Note: the PDK is modified. The flow below ran on IHP SG13G2 with a modified .lib file, in which the cells' delays, pin capacitances and power were randomly rescaled. The results are therefore not those of the original IHP SG13G2. The other PDK files (.lef, .gds, wire RC) are unchanged.

**config.mk**
```make
export PLATFORM = ihp-sg13g2
export DESIGN_NAME = tanh_interp_sequencer_flat
export DESIGN_NICKNAME = d
export VERILOG_FILES = /design/src/rtl/tanh_interp_sequencer_if.sv /design/src/rtl/tanh_interp_sequencer.sv /design/src/flat_wrapper.sv
export SDC_FILE = /design/constraint.sdc
export NUM_CORES = 1
export LEC_CHECK = 0
export BUFFER_PORTS_ARGS = -buffer_cell sg13g2_buf_2
export CAP_MARGIN = 40
export CORE_MARGIN = 24
export CORE_UTILIZATION = 25
export CTS_CLUSTER_SIZE = 7
export DETAILED_ROUTE_END_ITERATION = 12
export GPL_TIMING_DRIVEN = 0
export LIB_FILES = /design/modified/sg13g2_stdcell_typ_1p20V_25C.lib
export PLACE_DENSITY = 0.53
export SETUP_SLACK_MARGIN = 0.05
export SLEW_MARGIN = 20
export SYNTH_ARGS = -nofsm -noshare
export SYNTH_HDL_FRONTEND = slang
export SYNTH_SLANG_ARGS = --single-unit
```
**constraint.sdc**
```tcl
create_clock -name clk -period 1.45 [get_ports clk]
set_input_delay 0.0725 -clock clk [delete_from_list [all_inputs] [get_ports clk]]
set_output_delay 0.0725 -clock clk [all_outputs]
set_load 0.01 [all_outputs]
```
**src/rtl/tanh_interp_sequencer_if.sv**
```systemverilog
// tanh_interp_sequencer_if
//   Operand / result handshake bundle for the tanh interpolation sequencer.
//   Signals:
//     in_valid, in_x, in_ready     operand channel (in_x is signed Q4.4)
//     out_valid, out_y, out_ready  result channel (out_y is signed Q4.4)
//   Modports:
//     master  requester / consumer side (drives operands, accepts results)
//     slave   sequencer side
interface tanh_interp_sequencer_if #(
    parameter int DATA_W = 8
);
    logic              in_valid;
    logic              in_ready;
    logic [DATA_W-1:0] in_x;
    logic              out_valid;
    logic              out_ready;
    logic [DATA_W-1:0] out_y;

    modport master (
        output in_valid, in_x, out_ready,
        input  in_ready, out_valid, out_y
    );

    modport slave (
        input  in_valid, in_x, out_ready,
        output in_ready, out_valid, out_y
    );
endinterface

```
**src/rtl/tanh_interp_sequencer.sv**
```systemverilog
// tanh_interp_sequencer
//   Sequences one piecewise-linear tanh evaluation per request. The operand is
//   split into a LUT index (integer part) and a remainder (fraction). The two
//   bracketing samples are read from a synchronous ROM and handed to an
//   external combinational interpolator. Its result is registered and then
//   returned over a valid/ready handshake.
//   Ports:
//     clk, rst_n        clock (rising edge), asynchronous active-low reset
//     bus (slave)       in_valid/in_ready/in_x, out_valid/out_ready/out_y
//     lut_en, lut_addr  ROM read request (data returns the following cycle)
//     lut_data          ROM read data
//     interp_base/next/remaining  interpolator operands (held in registers)
//     interp_value      interpolator result (combinational)
//     busy              high whenever the sequencer is not idle
//   Build option:
//     TANH_ZERO_FRAC_BYPASS_EN  when the fraction is zero, skip the second
//                               read and return the base sample directly.
module tanh_interp_sequencer #(
    parameter int DATA_W     = 8,
    parameter int FRAC_W     = 4,
    parameter int ADDR_W     = 5,
    parameter int LUT_OFFSET = 8
) (
    input  logic                 clk,
    input  logic                 rst_n,
    tanh_interp_sequencer_if.slave bus,
    output logic                 lut_en,
    output logic [ADDR_W-1:0]    lut_addr,
    input  logic [DATA_W-1:0]    lut_data,
    output logic [DATA_W-1:0]    interp_base,
    output logic [DATA_W-1:0]    interp_next,
    output logic [DATA_W-1:0]    interp_remaining,
    input  logic [DATA_W-1:0]    interp_value,
    output logic                 busy
);

`ifdef TANH_ZERO_FRAC_BYPASS_EN
    localparam bit BYPASS = 1'b1;
`else
    localparam bit BYPASS = 1'b0;
`endif

    typedef enum logic [2:0] {
        IDLE, RD_BASE, RD_NEXT, WAIT_NEXT, INTERP, OUT
    } state_t;

    state_t              state_q, state_d;
    logic [ADDR_W-1:0]   base_addr_q;
    logic [ADDR_W-1:0]   next_addr;
    logic [ADDR_W-1:0]   base_addr_d;
    logic [ADDR_W-1:0]   lut_addr_q;
    logic [FRAC_W-1:0]   rem_q;
    logic [DATA_W-1:0]   base_q;
    logic [DATA_W-1:0]   next_q;
    logic [DATA_W-1:0]   out_y_q;
    logic                zero_frac;

    // Signed integer part plus offset; the offset keeps the result in 0..15,
    // so the +1 neighbour never exceeds the last table entry.
    assign base_addr_d = ADDR_W'($signed(bus.in_x[DATA_W-1:FRAC_W]) + LUT_OFFSET);
    assign next_addr   = base_addr_q + ADDR_W'(1);
    assign zero_frac   = BYPASS && (rem_q == '0);

    assign bus.in_ready  = (state_q == IDLE);
    assign bus.out_valid = (state_q == OUT);
    assign bus.out_y     = out_y_q;
    assign busy          = (state_q != IDLE);

    assign interp_base      = base_q;
    assign interp_next      = next_q;
    assign interp_remaining = {{(DATA_W-FRAC_W){1'b0}}, rem_q};

    always_comb begin
        state_d  = state_q;
        lut_en   = 1'b0;
        lut_addr = lut_addr_q;  // address holds between reads
        case (state_q)
            IDLE:      if (bus.in_valid) state_d = RD_BASE;
            RD_BASE: begin
                lut_en   = 1'b1;
                lut_addr = base_addr_q;
                state_d  = RD_NEXT;
            end
            RD_NEXT: begin
                if (zero_frac) begin
                    state_d = OUT;
                end else begin
                    lut_en   = 1'b1;
                    lut_addr = next_addr;
                    state_d  = WAIT_NEXT;
                end
            end
            WAIT_NEXT: state_d = INTERP;
            INTERP:    state_d = OUT;
            OUT:       if (bus.out_ready) state_d = IDLE;
            default:   state_d = IDLE;
        endcase
    end

    always_ff @(posedge clk or negedge rst_n) begin
        if (!rst_n) begin
            state_q     <= IDLE;
            base_addr_q <= '0;
            lut_addr_q  <= '0;
            rem_q       <= '0;
            base_q      <= '0;
            next_q      <= '0;
            out_y_q     <= '0;
        end else begin
            state_q    <= state_d;
            lut_addr_q <= lut_addr;
            case (state_q)
                IDLE: if (bus.in_valid) begin
                    base_addr_q <= base_addr_d;
                    rem_q       <= bus.in_x[FRAC_W-1:0];
                end
                RD_NEXT: begin
                    base_q <= lut_data;
                    if (zero_frac) out_y_q <= lut_data;
                end
                WAIT_NEXT: next_q  <= lut_data;
                INTERP:    out_y_q <= interp_value;
                default: ;
            endcase
        end
    end

endmodule

```
**src/flat_wrapper.sv**
```systemverilog
// flat-port wrapper written by rule: the top's interface ports become plain ports
module tanh_interp_sequencer_flat 
#(
    parameter int DATA_W     = 8,
    parameter int FRAC_W     = 4,
    parameter int ADDR_W     = 5,
    parameter int LUT_OFFSET = 8
)
  (clk, rst_n, lut_en, lut_addr, lut_data, interp_base, interp_next, interp_remaining, interp_value, busy, bus_in_valid, bus_in_x, bus_out_ready, bus_in_ready, bus_out_valid, bus_out_y);
  tanh_interp_sequencer_if #(.DATA_W(DATA_W)) bus_i ();
  input  logic clk;
  input  logic rst_n;
  output logic lut_en;
  output logic [ADDR_W-1:0] lut_addr;
  input  logic [DATA_W-1:0] lut_data;
  output logic [DATA_W-1:0] interp_base;
  output logic [DATA_W-1:0] interp_next;
  output logic [DATA_W-1:0] interp_remaining;
  input  logic [DATA_W-1:0] interp_value;
  output logic busy;
  input wire logic [$bits(bus_i.in_valid)-1:0] bus_in_valid;
  input wire logic [$bits(bus_i.in_x)-1:0] bus_in_x;
  input wire logic [$bits(bus_i.out_ready)-1:0] bus_out_ready;
  output wire logic [$bits(bus_i.in_ready)-1:0] bus_in_ready;
  output wire logic [$bits(bus_i.out_valid)-1:0] bus_out_valid;
  output wire logic [$bits(bus_i.out_y)-1:0] bus_out_y;
  assign bus_i.in_valid = bus_in_valid;
  assign bus_i.in_x = bus_in_x;
  assign bus_i.out_ready = bus_out_ready;
  assign bus_in_ready = bus_i.in_ready;
  assign bus_out_valid = bus_i.out_valid;
  assign bus_out_y = bus_i.out_y;
  tanh_interp_sequencer #(.DATA_W(DATA_W), .FRAC_W(FRAC_W), .ADDR_W(ADDR_W), .LUT_OFFSET(LUT_OFFSET)) u_core (.clk(clk), .rst_n(rst_n), .bus(bus_i), .lut_en(lut_en), .lut_addr(lut_addr), .lut_data(lut_data), .interp_base(interp_base), .interp_next(interp_next), .interp_remaining(interp_remaining), .interp_value(interp_value), .busy(busy));
endmodule
```
**ihp-sg13g2_excerpts/config.mk**
```make
# From ihp-sg13g2/config.mk (excerpt)
# A value set with ?= is a default, which the design's own settings replace.
export DONT_USE_CELLS += \
sg13g2_lgcp_1 \
sg13g2_sighold \
sg13g2_slgcp_1 \
sg13g2_dfrbp_2
export CORE_MARGIN ?= 17.5
export PLACE_DENSITY ?= 0.65
export MIN_ROUTING_LAYER    ?= Metal2
export MAX_ROUTING_LAYER    ?= Metal5
```
**ihp-sg13g2_excerpts/tech.lef**
```lef
# From ihp-sg13g2/lef/sg13g2_tech.lef (excerpt)
LAYER Metal1
  TYPE ROUTING ;
  DIRECTION HORIZONTAL ;
  PITCH 0.42 ;
  WIDTH 0.16 ;
END Metal1
LAYER Metal2
  TYPE ROUTING ;
  DIRECTION VERTICAL ;
  PITCH 0.48 ;
  WIDTH 0.20 ;
END Metal2
LAYER Metal3
  TYPE ROUTING ;
  DIRECTION HORIZONTAL ;
  PITCH 0.42 ;
  WIDTH 0.20 ;
END Metal3
LAYER Metal4
  TYPE ROUTING ;
  DIRECTION VERTICAL ;
  PITCH 0.48 ;
  WIDTH 0.20 ;
END Metal4
LAYER Metal5
  TYPE ROUTING ;
  DIRECTION HORIZONTAL ;
  PITCH 0.42 ;
  WIDTH 0.20 ;
END Metal5
# From ihp-sg13g2/lef/sg13g2_stdcell.lef (excerpt)
SITE CoreSite
  CLASS CORE ;
  SIZE 0.48 BY 3.78 ;
END CoreSite
```
**ihp-sg13g2_excerpts/setRC.tcl**
```tcl
# From ihp-sg13g2/setRC.tcl (excerpt)
# kohm/um and pF/um, for estimates until the routed wires are extracted.
set_layer_rc -layer Metal2 -resistance 2.53519E-03 -capacitance 1.69121E-04
set_layer_rc -layer Metal3 -resistance 1.54329E-03 -capacitance 1.82832E-04
set_layer_rc -layer Metal4 -resistance 6.31424E-04 -capacitance 1.66454E-04
set_layer_rc -layer Metal5 -resistance 6.84051E-04 -capacitance 8.57431E-05
set_wire_rc -signal -resistance 2.07259E-03 -capacitance 1.73072E-04
set_wire_rc -clock -resistance 2.48603E-03 -capacitance 1.44812E-04
```
**ihp-sg13g2_excerpts/modified/cells.lib**
```liberty
/* modified .lib: these are not the original PDK's values */
/* Excerpt of the modified library that the flow read. Cells: for some kinds of gate, the type with
   the most instances after synthesis. It also covers part of the worst setup path after layout.
   Some of that path's arcs have their delay table, with only the index points near the path's slews
   and loads. Of an arc's conditions, only those that set its delay on the path are kept. The other
   tables are samples, cut to their first index points. Everything else is left out. */
/* /design/modified/sg13g2_stdcell_typ_1p20V_25C.lib (modified) */
library (sg13g2_stdcell_typ_1p20V_25C) {
  delay_model : table_lookup;
  capacitive_load_unit (1,pf);
  leakage_power_unit : "1pW";
  time_unit : "1ns";
  voltage_unit : "1V";
  nom_voltage : 1.2;
  power_lut_template (POWER_7x7ds1) {
    variable_1 : input_transition_time;
    variable_2 : total_output_net_capacitance;
  }
  lu_table_template (TIMING_DELAY_7x7ds1) {
    variable_1 : input_net_transition;
    variable_2 : total_output_net_capacitance;
  }
  power_lut_template (passive_POWER_7x1ds1) {
    variable_1 : input_transition_time;
  }
  cell (sg13g2_a221oi_1) {
    area : 14.5152;
    cell_leakage_power : 115.235;
    pin (Y) {
      direction : "output";
      function : "!((A1*A2)+(B1*B2)+C1)";
      max_capacitance : 0.3;
    }
    pin (A1) {
      direction : "input";
      capacitance : 0.00225458;
      rise_capacitance : 0.00223535;
      fall_capacitance : 0.00227381;
    }
    pin (A2) {
      direction : "input";
      capacitance : 0.00228188;
      rise_capacitance : 0.00231858;
      fall_capacitance : 0.00224518;
    }
    pin (B1) {
      direction : "input";
      capacitance : 0.00222264;
      rise_capacitance : 0.00221632;
      fall_capacitance : 0.00222897;
    }
    pin (B2) {
      direction : "input";
      capacitance : 0.00229565;
      rise_capacitance : 0.00234479;
      fall_capacitance : 0.00224651;
    }
    pin (C1) {
      direction : "input";
      capacitance : 0.00217048;
      rise_capacitance : 0.00222936;
      fall_capacitance : 0.00211161;
    }
  }
  cell (sg13g2_a22oi_1) {
    area : 10.8486;
    pin (Y) {
      direction : "output";
      function : "!((A1*A2)+(B1*B2))";
      max_capacitance : 0.3;
      timing () {
        related_pin : "A1";
        timing_sense : negative_unate;
        timing_type : combinational;
        when : "(A2 * B1)";
        cell_rise (TIMING_DELAY_7x7ds1) {
          index_1 ("0.0186, 0.0966");
          index_2 ("0.001, 0.0234, 0.039");
          values ( \
            "0.0611051, 0.209671, 0.311587", \
            "0.0926916, 0.247307, 0.349645" \
          );
        }
      }
    }
    pin (A1) {
      direction : "input";
      capacitance : 0.00235874;
      rise_capacitance : 0.00234123;
      fall_capacitance : 0.00237625;
    }
    pin (A2) {
      direction : "input";
      capacitance : 0.00235272;
      rise_capacitance : 0.00239177;
      fall_capacitance : 0.00231369;
    }
    pin (B1) {
      direction : "input";
      capacitance : 0.00230878;
      rise_capacitance : 0.00241304;
      fall_capacitance : 0.00220453;
    }
    pin (B2) {
      direction : "input";
      capacitance : 0.0022917;
      rise_capacitance : 0.00233988;
      fall_capacitance : 0.00224352;
    }
  }
  cell (sg13g2_and2_1) {
    area : 9.072;
    cell_leakage_power : 107.336;
    pin (X) {
      direction : "output";
      function : "(A*B)";
      max_capacitance : 0.3;
      timing () {
        related_pin : "A";
        timing_sense : positive_unate;
        timing_type : combinational;
        cell_rise (TIMING_DELAY_7x7ds1) {
          index_1 ("0.0186, 0.0966, 0.174");
          index_2 ("0.001, 0.0234");
          values ( \
            "0.102761, 0.209377", \
            "0.152655, 0.26078", \
            "0.185397, 0.294802" \
          );
        }
      }
    }
    pin (A) {
      direction : "input";
      capacitance : 0.00185607;
      rise_capacitance : 0.00185739;
      fall_capacitance : 0.00185474;
    }
    pin (B) {
      direction : "input";
      capacitance : 0.00185137;
      rise_capacitance : 0.00189033;
      fall_capacitance : 0.0018124;
    }
  }
  cell (sg13g2_buf_16) {
    area : 45.36;
    pin (X) {
      direction : "output";
      function : "A";
      max_capacitance : 4.8;
      timing () {
        related_pin : "A";
        timing_sense : positive_unate;
        timing_type : combinational;
        cell_fall (TIMING_DELAY_7x7ds1) {
          index_1 ("0.0186, 0.0966, 0.174");
          index_2 ("0.001, 0.3744");
          values ( \
            "0.0675415, 0.138629", \
            "0.107168, 0.17964", \
            "0.133478, 0.208135" \
          );
        }
      }
    }
    pin (A) {
      direction : "input";
      capacitance : 0.0163679;
      rise_capacitance : 0.0166424;
      fall_capacitance : 0.0160934;
    }
  }
  cell (sg13g2_buf_2) {
    area : 9.072;
    cell_leakage_power : 150.682;
    pin (X) {
      direction : "output";
      function : "A";
      max_capacitance : 0.6;
      timing () {
        related_pin : "A";
        timing_sense : positive_unate;
        timing_type : combinational;
        cell_fall (TIMING_DELAY_7x7ds1) {
          index_1 ("0.0966, 0.174, 0.3294");
          index_2 ("0.001, 0.0468");
          values ( \
            "0.104142, 0.171359", \
            "0.129665, 0.19892", \
            "0.165672, 0.240019" \
          );
        }
      }
      internal_power () {
        related_pin : "A";
        rise_power (POWER_7x7ds1) {
          index_1 ("0.0186, 0.0966, 0.174");
          index_2 ("0.001, 0.0468");
          values ( \
            "0.00689662, 0.0075965", \
            "0.00670866, 0.00723092", \
            "0.00676225, 0.00704624" \
          );
        }
      }
    }
    pin (A) {
      direction : "input";
      capacitance : 0.00251449;
      rise_capacitance : 0.00255648;
      fall_capacitance : 0.0024725;
    }
  }
  cell (sg13g2_buf_8) {
    area : 23.5872;
    pin (X) {
      direction : "output";
      function : "A";
      max_capacitance : 2.4;
      timing () {
        related_pin : "A";
        timing_sense : positive_unate;
        timing_type : combinational;
        cell_fall (TIMING_DELAY_7x7ds1) {
          index_1 ("0.0186, 0.0966, 0.174");
          index_2 ("0.001, 0.1872");
          values ( \
            "0.0674537, 0.137585", \
            "0.107212, 0.178638", \
            "0.133683, 0.207424" \
          );
        }
      }
    }
    pin (A) {
      direction : "input";
      capacitance : 0.00822315;
      rise_capacitance : 0.0083605;
      fall_capacitance : 0.00808581;
    }
  }
  cell (sg13g2_dfrbpq_1) {
    area : 48.9888;
    cell_leakage_power : 612.619;
    pin (Q) {
      direction : "output";
      function : "IQ";
      max_capacitance : 0.3;
    }
    pin (CLK) {
      direction : "input";
      capacitance : 0.00243732;
      rise_capacitance : 0.00261303;
      fall_capacitance : 0.00223232;
      internal_power () {
        rise_power (passive_POWER_7x1ds1) {
          index_1 ("0.0186, 0.0966, 0.174");
          values ( \
            "0.00872697, 0.0084218, 0.00844265" \
          );
        }
      }
    }
    pin (D) {
      direction : "input";
      capacitance : 0.00124927;
      rise_capacitance : 0.00124039;
      fall_capacitance : 0.00125815;
    }
    pin (RESET_B) {
      direction : "input";
      capacitance : 0.00447626;
      rise_capacitance : 0.004485;
      fall_capacitance : 0.00446897;
    }
    ff (IQ,IQN) {
      clear : "RESET_B'";
      clocked_on : "CLK";
      next_state : "D";
    }
  }
  cell (sg13g2_dfrbpq_2) {
    area : 50.8032;
    pin (Q) {
      direction : "output";
      function : "IQ";
      max_capacitance : 0.6;
      timing () {
        related_pin : "CLK";
        timing_sense : non_unate;
        timing_type : rising_edge;
        cell_fall (TIMING_DELAY_7x7ds1) {
          index_1 ("0.0186, 0.0966");
          index_2 ("0.001, 0.0468");
          values ( \
            "0.216835, 0.29792", \
            "0.265685, 0.346676" \
          );
        }
      }
    }
    pin (CLK) {
      direction : "input";
      capacitance : 0.00244557;
      rise_capacitance : 0.00262158;
      fall_capacitance : 0.00224022;
    }
    pin (D) {
      direction : "input";
      capacitance : 0.00125249;
      rise_capacitance : 0.00124373;
      fall_capacitance : 0.00126125;
    }
    pin (RESET_B) {
      direction : "input";
      capacitance : 0.00451503;
      rise_capacitance : 0.00452415;
      fall_capacitance : 0.00450744;
    }
    ff (IQ,IQN) {
      clear : "RESET_B'";
      clocked_on : "CLK";
      next_state : "D";
    }
  }
  cell (sg13g2_inv_1) {
    area : 5.4432;
    cell_leakage_power : 54.1828;
    pin (Y) {
      direction : "output";
      function : "!(A)";
      max_capacitance : 0.3;
      timing () {
        related_pin : "A";
        timing_sense : negative_unate;
        timing_type : combinational;
        cell_rise (TIMING_DELAY_7x7ds1) {
          index_1 ("0.0186, 0.0966");
          index_2 ("0.001, 0.0234, 0.039");
          values ( \
            "0.0277623, 0.114611, 0.172985", \
            "0.0537751, 0.171962, 0.232662" \
          );
        }
      }
    }
    pin (A) {
      direction : "input";
      capacitance : 0.00249468;
      rise_capacitance : 0.0025397;
      fall_capacitance : 0.00244967;
    }
  }
  cell (sg13g2_mux2_1) {
    area : 18.144;
    cell_leakage_power : 325.167;
    pin (X) {
      direction : "output";
      function : "(!S*A0)+(S*A1)";
      max_capacitance : 0.3;
      timing () {
        related_pin : "A0";
        timing_sense : positive_unate;
        timing_type : combinational;
        cell_rise (TIMING_DELAY_7x7ds1) {
          index_1 ("0.0186, 0.0966");
          index_2 ("0.001, 0.0234");
          values ( \
            "0.0847611, 0.160528", \
            "0.122863, 0.198986" \
          );
        }
      }
      internal_power () {
        related_pin : "S";
        rise_power (POWER_7x7ds1) {
          index_1 ("0.0186, 0.0966");
          index_2 ("0.001, 0.0234, 0.039");
          values ( \
            "0.00662604, 0.00690388, 0.00692396", \
            "0.00655936, 0.00682311, 0.00686574" \
          );
        }
      }
    }
    pin (A0) {
      direction : "input";
      capacitance : 0.00286397;
      rise_capacitance : 0.0029077;
      fall_capacitance : 0.00282022;
    }
    pin (A1) {
      direction : "input";
      capacitance : 0.00297115;
      rise_capacitance : 0.00301471;
      fall_capacitance : 0.00292759;
    }
    pin (S) {
      direction : "input";
      capacitance : 0.00520182;
      rise_capacitance : 0.00524949;
      fall_capacitance : 0.00515415;
    }
  }
  cell (sg13g2_nand2_1) {
    area : 7.2576;
    cell_leakage_power : 90.9951;
    pin (Y) {
      direction : "output";
      function : "!(A*B)";
      max_capacitance : 0.3;
    }
    pin (A) {
      direction : "input";
      capacitance : 0.00251076;
      rise_capacitance : 0.00254705;
      fall_capacitance : 0.00247447;
    }
    pin (B) {
      direction : "input";
      capacitance : 0.00259096;
      rise_capacitance : 0.00269355;
      fall_capacitance : 0.00248837;
    }
  }
  cell (sg13g2_nand4_1) {
    area : 10.8864;
    pin (Y) {
      direction : "output";
      function : "!(A*B*C*D)";
      max_capacitance : 0.3;
      timing () {
        related_pin : "C";
        timing_sense : negative_unate;
        timing_type : combinational;
        cell_fall (TIMING_DELAY_7x7ds1) {
          index_1 ("0.0186, 0.0966, 0.174");
          index_2 ("0.001, 0.0234");
          values ( \
            "0.136998, 0.444807", \
            "0.181373, 0.496686", \
            "0.21238, 0.541784" \
          );
        }
      }
    }
    pin (A) {
      direction : "input";
      capacitance : 0.0024978;
      rise_capacitance : 0.00252515;
      fall_capacitance : 0.00247043;
    }
    pin (B) {
      direction : "input";
      capacitance : 0.002619;
      rise_capacitance : 0.00270307;
      fall_capacitance : 0.00253491;
    }
    pin (C) {
      direction : "input";
      capacitance : 0.00263529;
      rise_capacitance : 0.00273043;
      fall_capacitance : 0.00254016;
    }
    pin (D) {
      direction : "input";
      capacitance : 0.00260943;
      rise_capacitance : 0.0027155;
      fall_capacitance : 0.00250336;
    }
  }
  cell (sg13g2_nor2_1) {
    area : 7.2576;
    cell_leakage_power : 62.1926;
    pin (Y) {
      direction : "output";
      function : "!(A+B)";
      max_capacitance : 0.3;
      timing () {
        related_pin : "A";
        timing_sense : negative_unate;
        timing_type : combinational;
        cell_rise (TIMING_DELAY_7x7ds1) {
          index_1 ("0.0186, 0.0966");
          index_2 ("0.001, 0.0234");
          values ( \
            "0.0411089, 0.169459", \
            "0.0642984, 0.199959" \
          );
        }
      }
    }
    pin (A) {
      direction : "input";
      capacitance : 0.00291905;
      rise_capacitance : 0.00289169;
      fall_capacitance : 0.00294641;
    }
    pin (B) {
      direction : "input";
      capacitance : 0.0028023;
      rise_capacitance : 0.00287306;
      fall_capacitance : 0.00273153;
    }
  }
  cell (sg13g2_o21ai_1) {
    area : 9.072;
    cell_leakage_power : 145.636;
    pin (Y) {
      direction : "output";
      function : "!((A1+A2)*B1)";
      max_capacitance : 0.3;
      timing () {
        related_pin : "A1";
        timing_sense : negative_unate;
        timing_type : combinational;
        cell_rise (TIMING_DELAY_7x7ds1) {
          index_1 ("0.0186, 0.0966");
          index_2 ("0.001, 0.0234");
          values ( \
            "0.112962, 0.37793", \
            "0.161139, 0.432694" \
          );
        }
      }
    }
    pin (A1) {
      direction : "input";
      capacitance : 0.00273096;
      rise_capacitance : 0.00280599;
      fall_capacitance : 0.00265593;
    }
    pin (A2) {
      direction : "input";
      capacitance : 0.00270589;
      rise_capacitance : 0.00285731;
      fall_capacitance : 0.00255446;
    }
    pin (B1) {
      direction : "input";
      capacitance : 0.0025998;
      rise_capacitance : 0.00267269;
      fall_capacitance : 0.00252691;
    }
  }
  cell (sg13g2_or4_1) {
    area : 14.5152;
    cell_leakage_power : 125.35;
    pin (X) {
      direction : "output";
      function : "(A+B+C+D)";
      max_capacitance : 0.3;
      timing () {
        related_pin : "A";
        timing_sense : positive_unate;
        timing_type : combinational;
        cell_rise (TIMING_DELAY_7x7ds1) {
          index_1 ("0.0186, 0.0966, 0.174");
          index_2 ("0.001, 0.0234, 0.039");
          values ( \
            "0.079709, 0.161885, 0.214024", \
            "0.130543, 0.212539, 0.264695", \
            "0.165671, 0.249124, 0.30109" \
          );
        }
      }
    }
    pin (A) {
      direction : "input";
      capacitance : 0.00188913;
      rise_capacitance : 0.00189874;
      fall_capacitance : 0.00187952;
    }
    pin (B) {
      direction : "input";
      capacitance : 0.00182292;
      rise_capacitance : 0.00184854;
      fall_capacitance : 0.0017973;
    }
    pin (C) {
      direction : "input";
      capacitance : 0.001799;
      rise_capacitance : 0.00183622;
      fall_capacitance : 0.0017618;
    }
    pin (D) {
      direction : "input";
      capacitance : 0.00173907;
      rise_capacitance : 0.0018152;
      fall_capacitance : 0.00166295;
    }
  }
  cell (sg13g2_tielo) {
    area : 7.2576;
    cell_leakage_power : 77.5163;
    pin (L_LO) {
      direction : "output";
      function : "0";
    }
  }
  cell (sg13g2_xor2_1) {
    area : 14.5152;
    cell_leakage_power : 138.613;
    pin (X) {
      direction : "output";
      function : "(A^B)";
      max_capacitance : 0.3;
      timing () {
        related_pin : "A";
        timing_sense : non_unate;
        timing_type : combinational;
        cell_rise (TIMING_DELAY_7x7ds1) {
          index_1 ("0.0186, 0.0966, 0.174");
          index_2 ("0.001, 0.0234, 0.039");
          values ( \
            "0.0669479, 0.21736, 0.320378", \
            "0.0995671, 0.255094, 0.358447", \
            "0.119529, 0.286858, 0.391076" \
          );
        }
      }
    }
    pin (A) {
      direction : "input";
      capacitance : 0.00557291;
      rise_capacitance : 0.00563924;
      fall_capacitance : 0.00550657;
    }
    pin (B) {
      direction : "input";
      capacitance : 0.00498154;
      rise_capacitance : 0.00506027;
      fall_capacitance : 0.00490282;
    }
  }
}
```
The following results are with the modified .lib, not the original.
Yosys cells after proc, flatten, opt, wreduce, memory -nomap -nowiden
Index checks and enable logic that the tools add are counted.

Bits in registers: 41. Bits of input ports: 28. Output and inout bits: 41. Word-level logic and storage cells: 26.

Add/sub/neg operators: 2. Equality and inequality tests: 7. Multiplexer cells: 5. Reduce and logical (&&, ||, !) cells: 5.

Operators with widths (number): $pmux W3 S6 (1); $pmux W5 S2 (1); $eq A3 B2 Y1 const B (2); $eq A3 B3 Y1 const B (2); $mux W3 (2); $add A4 B5 Y5 const B (1); $add A5 B1 Y5 const B (1); $ne A2 B2 Y1 const B (2); $reduce_and A2 Y1 (2); $eq A3 B1 Y1 const B (1); $logic_not A3 Y1 (1); $reduce_bool A3 Y1 (1); $reduce_or A2 Y1 (1); $mux W1 (1).

Longest topological paths before layout
Word-level depth: 3. Mapped depth: 5. Gate-level depth less buffers: 3.

Worst setup path before layout
Ideal clock, no wire load.

Kind: reg-to-reg. Start: register u_core.state_q[0]. End: register u_core.lut_addr_q[4]. Arrival time: 1024 ps. Required time: 1194 ps. Setup time: 256 ps. Path slack: 171 ps. Buffers on the path: 1. Period minus slack after synthesis: 1279 ps. Stages on the path, launching flop included: 5. Cell sequence: dfrbpq_1 -> nand2b_2 -> nand2b_1 -> buf_4 -> o21ai_1.

Word-level cells in the longest chain between the ends: 2. Elaborated cells on any way between the ends: 3. Those cells by class: eq/ne (2); mux (1).

RTL lines: from (decl) (line tanh_interp_sequencer.sv:47) `state_t state_q, state_d;`; from (signal assigned) (line tanh_interp_sequencer.sv:110) `state_q <= state_d;`; $eq A3 B2 Y1 / $eq A3 B1 Y1 (equally long branches) (line tanh_interp_sequencer.sv:77) `case (state_q)`; $pmux W5 S2 (*) (line tanh_interp_sequencer.sv:77); named net lut_addr[4] (line flat_wrapper.sv:14) `output logic [ADDR_W-1:0] lut_addr;`; to (signal assigned) (line tanh_interp_sequencer.sv:111) `lut_addr_q <= lut_addr;`; to (decl) (line tanh_interp_sequencer.sv:51) `logic [ADDR_W-1:0] lut_addr_q;`.

Mark *: on every way through the listed nets, which the timed path passes. The rest lies on a longest branch. A chain may end at the register's enable or synchronous reset.

Worst setup path in the final report
Start: register u_core.state_q[2]. End: output port lut_addr[3].

Word-level cells in the longest chain between the ends: 2. Elaborated cells on any way between the ends: 3. Those cells by class: eq/ne (2); mux (1).

RTL lines (line): $eq A3 B2 Y1 / $eq A3 B1 Y1 (equally long branches) (tanh_interp_sequencer.sv:77); $pmux W5 S2 (*) (tanh_interp_sequencer.sv:77); to (decl) (flat_wrapper.sv:14).

Mark *: on every way between the ends. The rest lies on a longest branch, timed or not.

Use of the excerpt's cells after synthesis
Instances and area: dfrbpq_1 (number 40, area 1959.6 um^2); mux2_1 (number 32, area 580.6 um^2); nor2_1 (number 6, area 43.5 um^2); buf_2 (number 5, area 45.4 um^2); o21ai_1 (number 5, area 45.4 um^2); nand2_1 (number 5, area 36.3 um^2); inv_1 (number 5, area 27.2 um^2); a221oi_1 (number 3, area 43.5 um^2); and2_1 (number 3, area 27.2 um^2); xor2_1 (number 2, area 29.0 um^2); nand4_1 (number 2, area 21.8 um^2); or4_1 (number 1, area 14.5 um^2); a22oi_1 (number 1, area 10.8 um^2); tielo (number 1, area 7.3 um^2); types not in the excerpt (13) (number 29, area 297.6 um^2); total (number 140, area 3189.7 um^2).

Worst setup path after layout, arc by arc
With extracted wires. A load is pins plus wire; the timer also models wire resistance, so a delay can differ from the table's value at that load.

Kind: reg-to-output. Launch clock arrival: 0.2491 ns.

Arcs: dfrbpq_2 (timing arc CLK to Q, edge in and out rise to fall, input wire delay 0.0000 ns, input transition 0.0483 ns, fanout 2, load 0.0137 pF, cell delay 0.2579 ns); buf_8 (timing arc A to X, edge in and out fall to fall, input wire delay 0.0002 ns, input transition 0.0444 ns, fanout 2, load 0.0211 pF, cell delay 0.0882 ns); buf_16 (timing arc A to X, edge in and out fall to fall, input wire delay 0.0002 ns, input transition 0.0257 ns, fanout 6, load 0.0510 pF, cell delay 0.0805 ns); buf_16 (timing arc A to X, edge in and out fall to fall, input wire delay 0.0006 ns, input transition 0.0269 ns, fanout 3, load 0.0314 pF, cell delay 0.0775 ns); buf_16 (timing arc A to X, edge in and out fall to fall, input wire delay 0.0003 ns, input transition 0.0235 ns, fanout 8, load 0.0428 pF, cell delay 0.0779 ns); a22oi_1 (timing arc A1 to Y, edge in and out fall to rise, input wire delay 0.0001 ns, input transition 0.0254 ns, fanout 1, load 0.0061 pF, cell delay 0.0981 ns); nand4_1 (timing arc C to Y, edge in and out rise to fall, input wire delay 0.0000 ns, input transition 0.1062 ns, fanout 2, load 0.0058 pF, cell delay 0.2532 ns); buf_2 (timing arc A to X, edge in and out fall to fall, input wire delay 0.0001 ns, input transition 0.1895 ns, fanout 1, load 0.0134 pF, cell delay 0.1520 ns).

Arrival time: 1.3359 ns. Required time: 1.3775 ns. Path slack: 0.0416 ns.

The following results are with the modified .lib, not the original.
==> metrics.md <==
| Metric | Value |
|---|---|
| Status | complete, no violations |
| Most instantiated library cell after synthesis | dfrbpq_1 |
| CP arrival | 1.34 ns |
| Mapped Cells | 140 |
| Synth Warn # | 1 |
| Hold crit path type | in -> reg |
| H-tree depth | 3 |
| Initial antenna violation count | 0 |
| Relative slew slack | 89.5% |
| Setup Skew | 0.00814 ns |
| Port bufs | 64 |
| Synth area leaders | dfrbpq_1 (61%), mux2_1 (18%), buf_2 (1.4%), nor3_1 (1.4%), o21ai_1 (1.4%) |
| Die width | 161 um |
| First-pass GRT wire length | 11000 um |
| Worst-skew pair later-pin latency | 0.25 ns |
| Non-Filler Instances | 247 |
| Synthesized area per cell | 22.8 um2 |
| Core area | 0.0124 mm2 |
| Well tap count | 0 |
| Reg2reg start | u_core.state_q[2]$_DFFE_PN0P_ |
| Total die area | 0.0259 mm2 |
| Critical path fanouts, max | 8 |
| Worst hold stages | 2 |
| Ant diodes | 0 |
| PwrDens | 914 mW/mm2 |
| Worst setup SP type | register |
| Dpl cells | 219 |
| Pwr Total | 3.98 mW |
| RD Place Congestion | 0.519 |
| Min-delay src | bus_in_x[0] |
| Antenna viol nets, final | 0 |
| Fraction of layout instances using a drive strength above 1 | 41.3% |
| GRT overflow | 0 |
| Row Count | 29 |
| Max-fanout violation count | 0 |
| WL final | 7590 um |
| All-layer global routing usage | 4.09% |
| Clk slew on worst S/H paths | 0.05 ns |
| Max Clock Freq | 710 MHz |
| Vias in the first global route | 1485 |
| Wire per inst | 30.7 um |
| Number of max-cap violations | 0 |
| CP endpoint kind | output port |
| Hold Path End | u_core.rem_q[0]$_DFFE_PN0P_ |
| Post-synth top area share | 61.4% |
| 1st-iter DRT viols | 40 |
| Num CTS Buffers | 9 |
| Worst R2R Path Depth | 7 |
| Peak supply drop | 5570 uV |
| Leak | 688 nW |
| RR Endpoint | u_core.interp_base[4]$_DFFE_PN0P_ |
| R2R Setup Slk | 0.16 ns |
| Initial core utilization | 25.8% |
| Largest net degree at the start of global routing | 9 |
| Hold_ws | 0.0387 ns |
| Critical path required time | 1.38 ns |
| Distinct cells, synth | 27 |
| RSZ-0062 raised after global routing | yes |
| Synth top cells by count | dfrbpq_1 (40), mux2_1 (32), nor2_1 (6) |
| Area grow syn2layout | 36.7% |
| Post-synthesis cell type with the largest combined area | dfrbpq_1 |
| Final Cycle Share | 97.1% |
| Seq/Total Area, Yosys | 61.4% |
| Fin crit period | 1.41 ns |
| Die extent in y | 161 um |
| DRT Pass-1 Iters | 4 |
| Root cell of the clock tree | buf_4 |
| Vias | 1312 |
| Final slew viol count | 0 |
| Ys flop type | dfrbpq_1 |
| CTS Sinks | 40 |
| Worst Setup Slack, final | 0.0416 ns |
| Setup-failing EPs final | 0 |
| Drt via density | 5.31 |
| Worst slew pin tran | 0.262 ns |
| Nets | 277 |
| CTS Hold Buffers Added | 0 |
| DPL Wire Length | 5640 um |
| Yosys reg bits | 40 |
| Mapped cell area | 0.00319 mm2 |
| Final instance area | 0.00436 mm2 |
| DP Area | 0.00388 mm2 |
| Drt drc | 0 |
| Max Buffers Root-to-Sink | 2 |
| Place WS | -0.166 ns |
| Hold Fails Final Rpt | 0 |
| Crit Path Category | reg -> out |
| CTS tree | done |
| Number of I/O pins | 69 |
-- per-layer routing --
layer | global-route usage [%] | share of wire, % | wire [um]
Metal2 | 9.31 | 50 | 3770
Metal3 | 7.24 | 50 | 3760
Metal4 | 0 | 0.72 | 55
Metal5 | 0 | 0 | 0
-- cell families (layout without fill, tap and decap cells) --
group                  after synthesis  after routing  share of synthesized area [%]
AO/OA/AOI/OAI                       14             14                           4.78
flip-flops                          40             40                           61.4
XOR/XNOR                             3              3                           1.37
multiplexers                        32             32                           18.2
other                                1              4                          0.228
AND/OR/NAND/NOR                     33             33                           9.67
buffers and inverters               17            121                           4.32
-- metrics by stage --
stage	setup TNS, ns	util [%]
after floorplan	0	-
final	0	35.3
after detailed placement	-1.85	31.4
after CTS	-0.0207	34.1
after global routing	-0.138	35.3
after global placement	0	30.7
-- registers in the layout (all words and copies together) (netlist names) --
| name | cells |
|---|---|
| u_core.rem_q | 4 |
| u_core.lut_addr_q | 5 |
| u_core.interp_base | 8 |
| u_core.state_q | 3 |
| u_core.bus.out_y | 8 |
| u_core.base_addr_q | 4 |
| u_core.interp_next | 8 |
-- how the worst max path moves through the flow --
stage	slack, ns	from	endpoint	cells past startpoint
2_1_floorplan	0.17	u_core.state_q[0]$_DFFE_PN0P_	u_core.lut_addr_q[4]$_DFF_PN0_	4
3_3_place_gp	0.08	u_core.state_q[0]$_DFFE_PN0P_	lut_addr[4]	5
3_5_place_dp	-0.17	u_core.state_q[0]$_DFFE_PN0P_	lut_addr[4]	6
4_1_cts	-0.02	u_core.state_q[0]$_DFFE_PN0P_	lut_addr[4]	6
5_1_grt	-0.07	u_core.state_q[2]$_DFFE_PN0P_	lut_addr[3]	7
6_report	0.04	u_core.state_q[2]$_DFFE_PN0P_	lut_addr[3]	7
-- final cells by class --
cell class,instances,area [um2]
plain buffers,12,172
clock buffers,9,131
fillers,796,8000
inverters,5,27.2
multi-input cells,82,1110
flip-flops and latches,40,1970
tie cells,4,29.0
repair buffers,95,924
-- where the power goes --
| group | switching, mW | internal (mW) |
|---|---|---|
| combinational | 0.805 | 0.813 |
| clock | 0.232 | 0.161 |
| sequential | 0.182 | 1.79 |
-- timing repair --
action,4_1_cts,5_1_grt
gates resized for setup,24,16
pin swaps,4,11
endpoints found under the setup margin,22,27
endpoints found under the hold margin,0,0
setup buffers,8,13
gates cloned,0,0
-- placed cells by master, fill, tap and decap left out, types with 3 or more instances in the layout --
master / instances
nand2_1: 4
and2_1: 3
dfrbpq_2: 6
nor3_2: 3
buf_2: 73
buf_4: 10
dfrbpq_1: 34
nor2_1: 6
o21ai_1: 5
buf_8: 4
buf_16: 3
buf_1: 26
nor3_1: 3
mux2_1: 32
a221oi_1: 3
tielo: 4
nor2b_1: 3
inv_1: 5
nand2b_1: 3
-- critical path, stage by stage, from the launching register on --
cell and delay (ns):
dfrbpq_2 0.26, buf_8 0.09, buf_16 0.08, buf_16 0.08, buf_16 0.08, a22oi_1 0.10, nand4_1 0.25, buf_2 0.15
No activity file was read; power rests on OpenSTA's default activity.
